[src/rtl/dmem_arbiter_if.sv]
// Bus bundle for the data-memory arbiter: pipeline port, debug port,
// memory command/response port, plus the stall and error indications.
interface dmem_arbiter_if #(
  parameter int DATA_W = 64,
  parameter int ADDR_W = 64
);
  logic              p_req;
  logic              p_we;
  logic [ADDR_W-1:0] p_addr;
  logic [DATA_W-1:0] p_wdata;
  logic              p_ack;
  logic [DATA_W-1:0] p_rdata;
  logic              pipe_stall;

  logic              d_req;
  logic              d_we;
  logic [ADDR_W-1:0] d_addr;
  logic [DATA_W-1:0] d_wdata;
  logic              d_ack;
  logic [DATA_W-1:0] d_rdata;

  logic              m_valid;
  logic              m_we;
  logic [ADDR_W-1:0] m_addr;
  logic [DATA_W-1:0] m_wdata;
  logic              m_done;
  logic [DATA_W-1:0] m_rdata;

  logic              err;

  // Arbiter side: serves the requesters, commands the memory
  modport slave (
    input  p_req, p_we, p_addr, p_wdata,
    output p_ack, p_rdata, pipe_stall,
    input  d_req, d_we, d_addr, d_wdata,
    output d_ack, d_rdata,
    output m_valid, m_we, m_addr, m_wdata,
    input  m_done, m_rdata,
    output err
  );

  // Environment side: requesters and memory model
  modport master (
    output p_req, p_we, p_addr, p_wdata,
    input  p_ack, p_rdata, pipe_stall,
    output d_req, d_we, d_addr, d_wdata,
    input  d_ack, d_rdata,
    input  m_valid, m_we, m_addr, m_wdata,
    output m_done, m_rdata,
    input  err
  );
endinterface

[src/rtl/dmem_arbiter.sv]
// Data-memory arbiter/sequencer. Shares one multi-cycle memory between the
// pipeline MEM stage and a debug/loader port, with anti-starvation for debug,
// a BUSY timeout that aborts hung accesses, and the pipeline stall output.
module dmem_arbiter #(
  parameter int DATA_W     = 64,
  parameter int ADDR_W     = 64,
  parameter int STARVE_MAX = 4,
  parameter int TIMEOUT    = 16
) (
  input  logic          clk,
  input  logic          rst_n,
  dmem_arbiter_if.slave bus
);

  localparam int STARVE_W = $clog2(STARVE_MAX + 1);
  localparam int TCNT_W   = (TIMEOUT > 1) ? $clog2(TIMEOUT) : 1;
  localparam logic [STARVE_W-1:0] STARVE_LIM = STARVE_W'(STARVE_MAX);
  localparam logic [TCNT_W-1:0]   TCNT_LIM   = TCNT_W'(TIMEOUT - 1);

  typedef enum logic [1:0] {
    IDLE   = 2'd0,
    BUSY_P = 2'd1,
    BUSY_D = 2'd2,
    RESP   = 2'd3
  } state_t;

  state_t r_state;
  state_t w_next_state;

  logic                r_m_valid;
  logic                r_m_we;
  logic [ADDR_W-1:0]   r_m_addr;
  logic [DATA_W-1:0]   r_m_wdata;
  logic [DATA_W-1:0]   r_p_rdata;
  logic [DATA_W-1:0]   r_d_rdata;
  logic                r_p_ack;
  logic                r_d_ack;
  logic                r_err;
  logic [STARVE_W-1:0] r_starve;
  logic [TCNT_W-1:0]   r_tcnt;

  logic w_p_cand;
  logic w_d_cand;
  logic w_grant_p;
  logic w_grant_d;
  logic w_done;
  logic w_timeout;
  logic w_busy;

  assign w_busy = (r_state == BUSY_P) || (r_state == BUSY_D);

  // Next-state and grant/completion decode; a requester being acked this cycle is not eligible
  always_comb begin
    w_next_state = r_state;
    w_grant_p    = 1'b0;
    w_grant_d    = 1'b0;
    w_done       = 1'b0;
    w_timeout    = 1'b0;
    w_p_cand     = bus.p_req & ~r_p_ack;
    w_d_cand     = bus.d_req & ~r_d_ack;
    case (r_state)
      IDLE: begin
        if (w_d_cand && ((r_starve == STARVE_LIM) || !w_p_cand)) begin
          w_grant_d    = 1'b1;
          w_next_state = BUSY_D;
        end else if (w_p_cand) begin
          w_grant_p    = 1'b1;
          w_next_state = BUSY_P;
        end
      end
      BUSY_P, BUSY_D: begin
        if (bus.m_done) begin
          w_done       = 1'b1;
          w_next_state = RESP;
        end else if (r_tcnt == TCNT_LIM) begin
          w_timeout    = 1'b1;
          w_next_state = RESP;
        end
      end
      RESP: begin
        w_next_state = IDLE;
      end
      default: begin
        w_next_state = IDLE;
      end
    endcase
  end

  // State register
  always_ff @(posedge clk or negedge rst_n) begin
    if (!rst_n) begin
      r_state <= IDLE;
    end else begin
      r_state <= w_next_state;
    end
  end

  // Memory command latch, response capture, ack/err pulses and the counters
  always_ff @(posedge clk or negedge rst_n) begin
    if (!rst_n) begin
      r_m_valid <= 1'b0;
      r_m_we    <= 1'b0;
      r_m_addr  <= '0;
      r_m_wdata <= '0;
      r_p_rdata <= '0;
      r_d_rdata <= '0;
      r_p_ack   <= 1'b0;
      r_d_ack   <= 1'b0;
      r_err     <= 1'b0;
      r_starve  <= '0;
      r_tcnt    <= '0;
    end else begin
      r_p_ack <= 1'b0;
      r_d_ack <= 1'b0;
      r_err   <= 1'b0;

      if (w_grant_p || w_grant_d) begin
        r_m_valid <= 1'b1;
        r_m_we    <= w_grant_d ? bus.d_we    : bus.p_we;
        r_m_addr  <= w_grant_d ? bus.d_addr  : bus.p_addr;
        r_m_wdata <= w_grant_d ? bus.d_wdata : bus.p_wdata;
        r_tcnt    <= '0;
      end

      if (r_state == IDLE) begin
        if (w_grant_d || !bus.d_req) begin
          r_starve <= '0;
        end else if (w_grant_p && (r_starve != STARVE_LIM)) begin
          r_starve <= r_starve + 1'b1;
        end
      end

      if (w_done) begin
        r_m_valid <= 1'b0;
        if (r_state == BUSY_D) begin
          r_d_rdata <= bus.m_rdata;
          r_d_ack   <= 1'b1;
        end else begin
          r_p_rdata <= bus.m_rdata;
          r_p_ack   <= 1'b1;
        end
      end else if (w_timeout) begin
        r_m_valid <= 1'b0;
        r_err     <= 1'b1;
        if (r_state == BUSY_D) begin
          r_d_rdata <= '0;
          r_d_ack   <= 1'b1;
        end else begin
          r_p_rdata <= '0;
          r_p_ack   <= 1'b1;
        end
      end else if (w_busy) begin
        r_tcnt <= r_tcnt + 1'b1;
      end
    end
  end

  assign bus.m_valid    = r_m_valid;
  assign bus.m_we       = r_m_we;
  assign bus.m_addr     = r_m_addr;
  assign bus.m_wdata    = r_m_wdata;
  assign bus.p_ack      = r_p_ack;
  assign bus.p_rdata    = r_p_rdata;
  assign bus.d_ack      = r_d_ack;
  assign bus.d_rdata    = r_d_rdata;
  assign bus.err        = r_err;
  assign bus.pipe_stall = bus.p_req & ~r_p_ack;

endmodule

[src/flat_wrapper.sv]
// flat-port wrapper written by rule: the top's interface ports become plain ports
module dmem_arbiter_flat 
#(
  parameter int DATA_W     = 64,
  parameter int ADDR_W     = 64,
  parameter int STARVE_MAX = 4,
  parameter int TIMEOUT    = 16
)
  (clk, rst_n, bus_p_req, bus_p_we, bus_p_addr, bus_p_wdata, bus_p_ack, bus_p_rdata, bus_pipe_stall, bus_d_req, bus_d_we, bus_d_addr, bus_d_wdata, bus_d_ack, bus_d_rdata, bus_m_valid, bus_m_we, bus_m_addr, bus_m_wdata, bus_m_done, bus_m_rdata, bus_err);
  dmem_arbiter_if #(.DATA_W(DATA_W), .ADDR_W(ADDR_W)) bus_i ();
  input  logic clk;
  input  logic rst_n;
  input wire logic [$bits(bus_i.p_req)-1:0] bus_p_req;
  input wire logic [$bits(bus_i.p_we)-1:0] bus_p_we;
  input wire logic [$bits(bus_i.p_addr)-1:0] bus_p_addr;
  input wire logic [$bits(bus_i.p_wdata)-1:0] bus_p_wdata;
  output wire logic [$bits(bus_i.p_ack)-1:0] bus_p_ack;
  output wire logic [$bits(bus_i.p_rdata)-1:0] bus_p_rdata;
  output wire logic [$bits(bus_i.pipe_stall)-1:0] bus_pipe_stall;
  input wire logic [$bits(bus_i.d_req)-1:0] bus_d_req;
  input wire logic [$bits(bus_i.d_we)-1:0] bus_d_we;
  input wire logic [$bits(bus_i.d_addr)-1:0] bus_d_addr;
  input wire logic [$bits(bus_i.d_wdata)-1:0] bus_d_wdata;
  output wire logic [$bits(bus_i.d_ack)-1:0] bus_d_ack;
  output wire logic [$bits(bus_i.d_rdata)-1:0] bus_d_rdata;
  output wire logic [$bits(bus_i.m_valid)-1:0] bus_m_valid;
  output wire logic [$bits(bus_i.m_we)-1:0] bus_m_we;
  output wire logic [$bits(bus_i.m_addr)-1:0] bus_m_addr;
  output wire logic [$bits(bus_i.m_wdata)-1:0] bus_m_wdata;
  input wire logic [$bits(bus_i.m_done)-1:0] bus_m_done;
  input wire logic [$bits(bus_i.m_rdata)-1:0] bus_m_rdata;
  output wire logic [$bits(bus_i.err)-1:0] bus_err;
  assign bus_i.p_req = bus_p_req;
  assign bus_i.p_we = bus_p_we;
  assign bus_i.p_addr = bus_p_addr;
  assign bus_i.p_wdata = bus_p_wdata;
  assign bus_p_ack = bus_i.p_ack;
  assign bus_p_rdata = bus_i.p_rdata;
  assign bus_pipe_stall = bus_i.pipe_stall;
  assign bus_i.d_req = bus_d_req;
  assign bus_i.d_we = bus_d_we;
  assign bus_i.d_addr = bus_d_addr;
  assign bus_i.d_wdata = bus_d_wdata;
  assign bus_d_ack = bus_i.d_ack;
  assign bus_d_rdata = bus_i.d_rdata;
  assign bus_m_valid = bus_i.m_valid;
  assign bus_m_we = bus_i.m_we;
  assign bus_m_addr = bus_i.m_addr;
  assign bus_m_wdata = bus_i.m_wdata;
  assign bus_i.m_done = bus_m_done;
  assign bus_i.m_rdata = bus_m_rdata;
  assign bus_err = bus_i.err;
  dmem_arbiter #(.DATA_W(DATA_W), .ADDR_W(ADDR_W), .STARVE_MAX(STARVE_MAX), .TIMEOUT(TIMEOUT)) u_core (.clk(clk), .rst_n(rst_n), .bus(bus_i));
endmodule
[config.mk]
export PLATFORM = asap7
export DESIGN_NAME = dmem_arbiter_flat
export DESIGN_NICKNAME = d
export VERILOG_FILES = /design/src/rtl/dmem_arbiter_if.sv /design/src/rtl/dmem_arbiter.sv /design/src/flat_wrapper.sv
export SDC_FILE = /design/constraint.sdc
export NUM_CORES = 1
export LEC_CHECK = 0
export ABC_AREA = 1
export BUFFER_PORTS_ARGS = -buffer_cell BUFx2_ASAP7_75t_R
export CAP_MARGIN = 20
export CORE_UTILIZATION = 30
export CORNER = WC
export DETAILED_ROUTE_END_ITERATION = 10
export PLACE_DENSITY = 0.58
export SYNTH_ARGS = -nofsm -noshare
export SYNTH_HDL_FRONTEND = slang
export SYNTH_SLANG_ARGS = --single-unit
export TNS_END_PERCENT = 100
[constraint.sdc]
# times in ps, capacitances in fF
create_clock -name clk -period 590 [get_ports clk]
set_input_delay 59 -clock clk [delete_from_list [all_inputs] [get_ports clk]]
set_output_delay 59 -clock clk [all_outputs]
set_load 5 [all_outputs]
==> flow_metrics.tcl, run 1 <==
set metrics [dict create \
    numCtsBuffers 18 \
    rrSetupSlack_ps 71 \
    cp-end-kind "flip-flop" \
    hold_class "in -> reg" \
    cts_tree "done" \
    dp_hpwl_um 4911 \
    pwr-share-seq_pct 32.5 \
    yosys_warnings 1 \
    cts.sinks 270 \
    setup_viol 0 \
    overflow 0 \
    wl_um 6793 \
    diodes 0 \
    switching_power_mw 1.280 \
    num_io_pins 589 \
    layout_setup_ws_ps 70.94 \
    cts_root_buf "BUFx8" \
    syn_to_final_growth_pct 50.23 \
    grt_max_degree 65 \
    fmax_mhz 1927 \
    hold_viol 0 \
    wl_per_cell_um 2.149 \
    internal_power_mw 1.507 \
    nNetsFinal 3233 \
    vias 19490 \
    fin_crit_sh_pct 87.98 \
    viasPerCell 6.166 \
    ctsLongestPathBuffers 3 \
    multiInputGateArea_um2 77.99 \
    power_frac_clock_pct 11.9 \
    whs_path_depth 4 \
    critical_path_depth 8 \
    drt_first_pass_iters 4 \
    grt_pass1_wl_um 9980 \
    syn_inst 1479 \
    regArea_um2 102.4 \
    hold_buffers 513 \
    ys.flop_type "DFFASRHQNx1" \
    synthArstFlopShare_pct 100.0 \
    rsz0062_at_grt "no" \
    cts_setup_buffers 0 \
    max-slew-margin-rel_pct 25.82 \
    ir_worst_vdd_v 0.004283 \
    powerDensity_mw_per_mm2 8839 \
    gp_congestion 0.5646 \
    fillers 3360 \
    drive_gt1_share_pct 44.38 \
    cp-start-kind "flip-flop" \
    cp_top_family "buffers and inverters" \
    drv_slew 0 \
    drt_iter0_drc 292 \
    status "finished, final reports clean" \
    core_area_um2 691.6 \
    power.leakage_nw 3045 \
    netlist_area_um2 210.1 \
    cp_common_cell "NAND2x2" \
    synthDistinctLibCells 28 \
    dieArea_um2 810.3 \
    row_count 97 \
    fin_tns_setup_ps 0 \
    crit_fanout 28 \
    maxCapViolations 0 \
    grt_use_total_pct 9.574 \
    r2r_cells 8 \
    critical_path.slowest_cell "DFFASRHQNx1" \
    yosysSeqAreaShare_pct 48.71 \
    synth-seq-cells 270 \
    worstPathCellList "AND2x4, NAND2x2, INVx2, NAND2x2, BUFx3, AOI21x1, AOI22x1, BUFx2" \
    slowest_delay_ps 126 \
    post-synth-top-area-cell "DFFASRHQNx1" \
    syn_area_per_cell_um2 0.1421 \
    detail-route-antenna-nets 0 \
    finalClockSkew_ps 12.14 \
    power_frac_comb_pct 55.6 \
    switching_share_pct 45.88 \
    portBuffers 588 \
    drc 0 \
    tightest_slew_ps 237.4 \
    final_cell_mix "1209 x BUFx2, 401 x INVx1, 270 x DFFASRHQNx1, 270 x TIEHIx1, 139 x NAND2x1" \
    die_h_um 28.47 \
    initial_core_util_pct 30.39 \
    die_w_um 28.47 \
    clk_latency_ps 127 \
    layout_commonest_cell "BUFx2" \
    crit_required_ps 685 \
    yosys.area.top_type_share_pct 48.71 \
    clk_pin_slew_ps 26 \
    pre_cts_ws_ps 108.0 \
    synth_area_leaders "DFFASRHQNx1 49%, AOI22x1 9.0%, INVx1 8.4%" \
    htree_levels 1 \
    criticalPathCategory "reg -> reg" \
    grt_pass1_vias 18210 \
    fin_crit_ps 519.1 \
    path_buf_inv 3 \
    critical_path_arrival_ps 614 \
]
## area by class of cell
cell class / count / share of cell area [%]
Clock buffer: 22 / 1.861
Clock inverter: 10 / 0.3418
Inverter: 408 / 5.694
Multi-Input combinational cell: 702 / 24.70
Sequential cell: 270 / 32.42
Tap cell: 243 / 2.244
Tie cell: 270 / 3.741
Timing Repair Buffer: 1236 / 28.99
## per-layer routing
layer / wire length [um] / up-vias / global-route usage (%)
M4: 1032 / 294 / 4.364
M3: 3132 / 1530 / 19.13
M2: 2319 / 10470 / 21.27
M7: 0 / - / 0
M6: 0 / 0 / 0
M5: 310 / 0 / 2.184
M1: - / 7196 / -
## cell usage after synthesis (11+ instances only)
| cell type | count |
|---|---|
| BUFx2 | 35 |
| BUFx4f | 25 |
| BUFx12f | 13 |
| INVx1 | 402 |
| BUFx6f | 14 |
| NAND2x1 | 140 |
| BUFx3 | 11 |
| AOI22x1 | 130 |
| OAI21x1 | 134 |
| AOI21x1 | 135 |
| DFFASRHQNx1 | 270 |
| AND3x1 | 64 |
| OR3x1 | 67 |
## kinds of logic (layout without fill, tap and decap cells)
family          count (synthesis)  count (layout)  synth area share (%)
compound gates                405             405                 24.27
simple gates                  295             295                 12.66
flops                         270             270                 48.71
xor+xnor                        2               2                0.1526
buf+inv                       506            1676                 14.19
other cells                     1             270               0.02081
## stage by stage
step           utilization [%]  power (mW)  hold WS (ps)  std cells  area, um2
6_report                 45.65       2.791         2.747       3161      315.7
5_1_grt                  45.65       2.890       -0.2693       3161      315.7
4_1_cts                  44.71       2.785        -8.500       3072      309.2
3_5_place_dp             38.28       2.286         78.11       2527      264.8
3_3_place_gp             38.28       2.275         79.37       2527      264.8
2_1_floorplan                -       1.939         30.75       1748      221.9
## worst register-to-register path, delay by kind of cell (launching register included)
kind	cells	stage delay [ps]
flip-flops	1	126
AND/OR/NAND/NOR	3	119
AO/OA/AOI/OAI	2	82
buffers and inverters	3	161
## power groups by stage
stage / clock network (mW) / logic [mW] / registers [mW]
6_report: 0.333 / 1.55 / 0.907
5_1_grt: 0.352 / 1.62 / 0.920
4_1_cts: 0.339 / 1.54 / 0.906
3_5_place_dp: 0 / 1.37 / 0.913
3_3_place_gp: 0 / 1.37 / 0.909
2_1_floorplan: 0 / 1.05 / 0.889
## final timing paths
| path | start | endpoint |
|---|---|---|
| setup reg to reg | u_core.r_state[1]$_DFFE_PN0P_ | u_core.bus.m_wdata[22]$_DFFE_PN0P_ |
| max in group asynchronous | rst_n | u_core.bus.p_rdata[25]$_DFFE_PN0P_ |
| hold / removal | bus_d_wdata[39] | u_core.bus.m_wdata[39]$_DFFE_PN0P_ |
| min in group asynchronous | rst_n | u_core.bus.m_wdata[28]$_DFFE_PN0P_ |
| setup / recovery | u_core.r_state[1]$_DFFE_PN0P_ | u_core.bus.m_wdata[22]$_DFFE_PN0P_ |
| hold reg to reg | u_core.bus.p_rdata[4]$_DFFE_PN0P_ | u_core.bus.p_rdata[4]$_DFFE_PN0P_ |
## sequential cells by signal, indices dropped and copies added, names as in the netlist
signal	count
u_core.bus.d_ack	1
u_core.bus.d_rdata	64
u_core.bus.err	1
u_core.bus.m_addr	64
u_core.bus.m_valid	1
u_core.bus.m_wdata	64
u_core.bus.m_we	1
u_core.bus.p_ack	1
u_core.bus.p_rdata	64
u_core.r_starve	3
u_core.r_state	2
u_core.r_tcnt	4
Power figures use the tool's default switching activity.
==> run 2, diff against run 1 <==
--- a/config.mk
+++ b/config.mk
@@ -6,12 +6,12 @@
 export NUM_CORES = 1
 export LEC_CHECK = 0
 export ABC_AREA = 1
-export BUFFER_PORTS_ARGS = -buffer_cell BUFx2_ASAP7_75t_R
 export CAP_MARGIN = 20
 export CORE_UTILIZATION = 30
 export CORNER = WC
 export DETAILED_ROUTE_END_ITERATION = 10
-export PLACE_DENSITY = 0.58
+export DONT_BUFFER_PORTS = 1
+export PLACE_DENSITY = 0.5
 export SYNTH_ARGS = -nofsm -noshare
 export SYNTH_HDL_FRONTEND = slang
 export SYNTH_SLANG_ARGS = --single-unit
==> run 2 against run 1 <==
Effect of this change: the run now ends with negative hold slack unresolved; sequential share of layout area up 2.5 points; non-clock buffer count down 331; flip-flop and latch count unchanged; final cell count down 10%; clock power up 7.8%; largest cell class unchanged.
==> flow_metrics.tcl, run 2 (same netlist as run 1, synthesis figures left out) <==
set metrics [dict create \
    switching_share_pct 46.60 \
    setup_viol 0 \
    syn_to_final_growth_pct 39.58 \
    detail-route-antenna-nets 0 \
    p_total_mw 2.664 \
    cp-end-kind "flip-flop" \
    fin_tns_setup_ps 0 \
    grt_pass1_vias 14780 \
    nNetsFinal 2902 \
    grt_max_degree 271 \
    cp-start-kind "flip-flop" \
    htree_levels 1 \
    gp_congestion 0.5566 \
    multiInputGateArea_um2 77.99 \
    wl_um 6482 \
    grt_use_total_pct 8.588 \
    ctsLongestPathBuffers 3 \
    powerDensity_mw_per_mm2 9084 \
    rsz0062_at_grt "no" \
    die_h_um 28.47 \
    dieArea_um2 810.3 \
    portBuffers 0 \
    cts.sinks 270 \
    clk_pin_slew_ps 23 \
    core_area_um2 691.6 \
    power_frac_comb_pct 52.3 \
    hold_viol 8 \
    violations "negative hold slack" \
    cts_root_buf "BUFx8" \
    row_count 97 \
    vias 18130 \
    finalClockSkew_ps 11.90 \
    status "finished, violations left" \
    overflow 0 \
    criticalPathCategory "reg -> reg" \
    pwr-share-seq_pct 34.3 \
    critical_path_arrival_ps 649 \
    maxCapViolations 0 \
    switching_power_mw 1.242 \
    initial_core_util_pct 30.39 \
    drt_first_pass_iters 4 \
    hold_class "in -> reg" \
    fmax_mhz 1799 \
    max-slew-margin-rel_pct 36.87 \
    dp_hpwl_um 4359 \
    drv_slew 0 \
    final_cell_mix "878 x BUFx2, 401 x INVx1, 270 x DFFASRHQNx1, 270 x TIEHIx1, 139 x NAND2x1" \
    drt_iter0_drc 299 \
    clk_latency_ps 125 \
    internal_power_mw 1.420 \
    viasPerCell 6.407 \
    crit_required_ps 684 \
    layout_commonest_cell "BUFx2" \
    crit_fanout 21 \
    drive_gt1_share_pct 37.26 \
    fin_crit_ps 555.9 \
    tightest_slew_ps 202.0 \
    diodes 0 \
    cts_tree "done" \
    fin_crit_sh_pct 94.22 \
    fillers 3217 \
    holdWs_ps -22.52 \
    num_io_pins 589 \
    grt_pass1_wl_um 8836 \
    ir_worst_vdd_v 0.003623 \
    wl_per_cell_um 2.290 \
    power_frac_clock_pct 13.5 \
    drc 0 \
    numCtsBuffers 18 \
    die_w_um 28.47 \
    regArea_um2 102.4 \
    power.leakage_nw 2978 \
]
-- run 2: cell types whose count changed in the layout (fill, tap and decap cells not counted), moves of 2 or more --
cell	delta
INVx3	-5
BUFx2	-331
BUFx24	+3
BUFx3	-4
BUFx10	+5
BUFx6f	+5
BUFx5	-4
INVx4	+2
-- run 2: stage by stage --
stage	hold slack, ps	area [um2]	std cells	setup WS [ps]	util, %
2_1_floorplan	30.75	221.9	1748	183.7	-
3_3_place_gp	42.64	221.0	1928	99.35	31.96
3_5_place_dp	39.87	221.0	1928	93.07	31.96
4_1_cts	-59.31	257.3	2354	36.07	37.21
5_1_grt	-28.41	293.3	2830	9.329	42.41
6_report	-22.52	293.3	2830	34.10	42.41
-- run 2: power groups by stage --
stage          logic (mW)  clock network, mW  registers [mW]
2_1_floorplan        1.05                  0           0.889
3_3_place_gp         1.11                  0           0.915
3_5_place_dp         1.11                  0           0.917
4_1_cts              1.32              0.365           0.912
5_1_grt              1.46              0.377           0.925
6_report             1.39              0.359           0.913
-- run 2: area by class of cell --
cell class | instances | area share [%]
clock inverters | 5 | 0.1491
repair buffers | 905 | 23.41
inverters | 408 | 6.129
multi-input cells | 702 | 26.59
clock buffers | 27 | 2.386
well taps | 243 | 2.416
tie cells | 270 | 4.026
flip-flops and latches | 270 | 34.89
-- run 2: layer usage --
metal  global-route usage [%]  wire length (um)  vias up
M6                          0                 0        0
M2                      18.51              2101     9775
M1                          -                 -     6534
M3                      15.93              2993     1525
M4                      5.465              1079      296
M5                      2.641               308        2
M7                          0                 0        -
-- run 2: critical path, cell delays in order, from the launching register on --
cell	delay, ps
DFFASRHQNx1	127
AND2x4	61
NAND2x2	27
INVx2	25
NAND2x2	35
BUFx2	111
AOI21x1	34
BUFx2	39
AOI22x1	21
BUFx2	35
-- run 2: worst paths after layout --
check | depth (start not counted) | from | to | slack [ps]
max | 9 | u_core.r_state[1]$_DFFE_PN0P_ | u_core.bus.m_addr[7]$_DFFE_PN0P_ | 34
min | 3 | bus_d_wdata[36] | u_core.bus.m_wdata[36]$_DFFE_PN0P_ | -23
max reg2reg | 9 | u_core.r_state[1]$_DFFE_PN0P_ | u_core.bus.m_addr[7]$_DFFE_PN0P_ | 34
min reg2reg | 1 | u_core.bus.d_rdata[43]$_DFFE_PN0P_ | u_core.bus.d_rdata[43]$_DFFE_PN0P_ | 81
max in group asynchronous | 5 | rst_n | u_core.r_state[0]$_DFFE_PN0P_ | 399
min in group asynchronous | 4 | rst_n | u_core.bus.m_addr[47]$_DFFE_PN0P_ | 9
-- run 2: timing repair --
action	CTS	global route
hold buffers	394	473
setup buffers	0	0
endpoints found under the hold margin	536	335
==> run 3, diff against run 2 <==
--- a/config.mk
+++ b/config.mk
@@ -7,11 +7,11 @@
 export LEC_CHECK = 0
 export ABC_AREA = 1
 export CAP_MARGIN = 20
-export CORE_UTILIZATION = 30
+export CORE_UTILIZATION = 50
 export CORNER = WC
 export DETAILED_ROUTE_END_ITERATION = 10
 export DONT_BUFFER_PORTS = 1
-export PLACE_DENSITY = 0.5
+export PLACE_DENSITY = 0.72
 export SYNTH_ARGS = -nofsm -noshare
 export SYNTH_HDL_FRONTEND = slang
 export SYNTH_SLANG_ARGS = --single-unit
==> run 3 against run 2 <==
Effect of this change: the flow still finishes with violations (negative hold slack); first-iteration DRC count grew 42%; hold slack lost 28 ps; flip-flop and latch count is the same; sequential power grew 0.8%; clock skew shrank 0.55 ps; die area shrank 38%; non-clock buffer count shrank 17; final cell count shrank 2.8%; wire length grew 4.3%; combinational power grew 6%; clock power shrank 1%; critical path depth is the same; largest cell class unchanged.
==> flow_metrics.tcl, run 3 (same netlist as run 1, synthesis figures left out) <==
set metrics [dict create \
    status "finished, violations left" \
    violations "negative hold slack" \
    numCtsBuffers 35 \
    holdWs_ps -50.46 \
    clk_latency_ps 146 \
    grt_max_degree 271 \
    setup_viol 0 \
    switching_share_pct 46.48 \
    dr_wl_m3_um 3307 \
    core_area_um2 414.4 \
    dp_cells 1844 \
    drt_first_pass_iters 4 \
    power_frac_comb_pct 53.7 \
    cts_tree "done" \
    overflow 0 \
    switching_power_mw 1.278 \
    crit_required_ps 700 \
    finalClockSkew_ps 11.35 \
    clk_pin_slew_ps 23 \
    drt_iter0_drc 425 \
    cts_root_buf "BUFx4" \
    wl_per_cell_um 2.458 \
    grt_pass1_wl_um 8633 \
    critical_path_arrival_ps 694 \
    row_count 75 \
    crit_fanout 26 \
    power_frac_clock_pct 12.9 \
    vias 19240 \
    layout_commonest_cell "BUFx2" \
    diodes 0 \
    max-slew-margin-rel_pct 33.18 \
    criticalPathCategory "reg -> reg" \
    fin_crit_ps 583.5 \
    gp_congestion 0.5918 \
    regArea_um2 102.4 \
    htree_levels 2 \
    num_io_pins 589 \
    maxCapViolations 0 \
    hold_class "in -> reg" \
    cp-start-kind "flip-flop" \
    ir_worst_vdd_v 0.003626 \
    fin_crit_sh_pct 98.90 \
    drc 0 \
    tightest_slew_ps 213.8 \
    internal_power_mw 1.469 \
    multiInputGateArea_um2 77.99 \
    place_area_um2 219.2 \
    dieArea_um2 506.3 \
    powerDensity_mw_per_mm2 9470 \
    ctsLongestPathBuffers 3 \
    drv_slew 0 \
    fin_area_um2 290.5 \
    wirelength_m2_um 1767 \
    grt_pass1_vias 15090 \
    m4_length_um 1221 \
    drive_gt1_share_pct 37.58 \
    viasPerCell 6.996 \
    power.leakage_nw 2944 \
    die_w_um 22.50 \
    portBuffers 0 \
    fmax_mhz 1714 \
    pwr-share-seq_pct 33.5 \
    final_cell_mix "869 x BUFx2, 401 x INVx1, 270 x DFFASRHQNx1, 270 x TIEHIx1, 139 x NAND2x1" \
    hold_viol 114 \
    fin_util_pct 70.09 \
    cp-end-kind "flip-flop" \
    fillers 1536 \
    cts.sinks 270 \
    dp_hpwl_um 4098 \
    detail-route-antenna-nets 0 \
    die_h_um 22.50 \
    grt_use_total_pct 13.39 \
    final_cells 2750 \
    wl_um 6760 \
    syn_to_final_growth_pct 38.22 \
    initial_core_util_pct 50.71 \
    nNetsFinal 2902 \
]
-- run 3: through the flow --
stage	setup slack, ps	TNS [ps]	power, mW
detailed placement	87.96	0	2.021
CTS	31.87	0	2.555
finish	6.500	0	2.751
global route	-1.267	-2.244	2.826
floorplan	183.7	0	1.939
global placement	95.03	0	2.007
-- run 3: repair_timing --
action,CTS,global route
endpoints found under the hold margin,536,415
endpoints found under the setup margin,0,0
setup buffers,0,0
hold buffers,382,459
-- run 3: cell type report --
cell class,instances,share of cell area [%]
multi-input cells,702,26.85
tie cells,270,4.066
repair buffers,888,23.28
clock buffers,59,2.796
flip-flops and latches,270,35.24
clock inverters,3,0.07529
well taps,150,1.506
inverters,408,6.194
-- run 3: path summary, 6_finish.rpt --
| path | slack (ps) | cells past startpoint | start | to |
|---|---|---|---|---|
| worst min register to register | 82 | 1 | u_core.bus.d_rdata[34]$_DFFE_PN0P_ | u_core.bus.d_rdata[34]$_DFFE_PN0P_ |
| max in group asynchronous | 351 | 7 | rst_n | u_core.bus.m_addr[22]$_DFFE_PN0P_ |
| worst max register to register | 6 | 9 | u_core.r_state[1]$_DFFE_PN0P_ | u_core.bus.m_addr[50]$_DFFE_PN0P_ |
| min in group asynchronous | 24 | 5 | rst_n | u_core.bus.p_rdata[14]$_DFFE_PN0P_ |
| worst min-delay path | -50 | 3 | bus_d_wdata[43] | u_core.bus.m_wdata[43]$_DFFE_PN0P_ |
| worst max-delay path | 6 | 9 | u_core.r_state[1]$_DFFE_PN0P_ | u_core.bus.m_addr[50]$_DFFE_PN0P_ |
-- run 3: layer usage --
metal  vias to the layer above  share of wire, %  track usage (%)
M3                        2240                49            25.60
M2                        9995                26            27.05
M4                         442                18            7.980
M5                           8               6.6            5.892
M7                           -              0.21          0.09993
M1                        6547                 -                -
M6                           8             0.015          0.01228
-- run 3: critical path, cell delays in order, from the launching register on --
cell         delay [ps]
DFFASRHQNx1         127
AND2x4               61
NAND2x2              27
INVx2                26
NAND2x2              50
BUFx3               102
AOI21x1              34
BUFx2                40
AOI22x1              22
BUFx2                35
-- run 3: power by group through the flow --
stage / Clock, mW / Combinational [mW] / Sequential [mW]
after floorplan: 0 / 1.05 / 0.889
after global placement: 0 / 1.09 / 0.912
after detailed placement: 0 / 1.11 / 0.916
after CTS: 0.352 / 1.29 / 0.910
after global routing: 0.369 / 1.53 / 0.929
final: 0.354 / 1.48 / 0.920
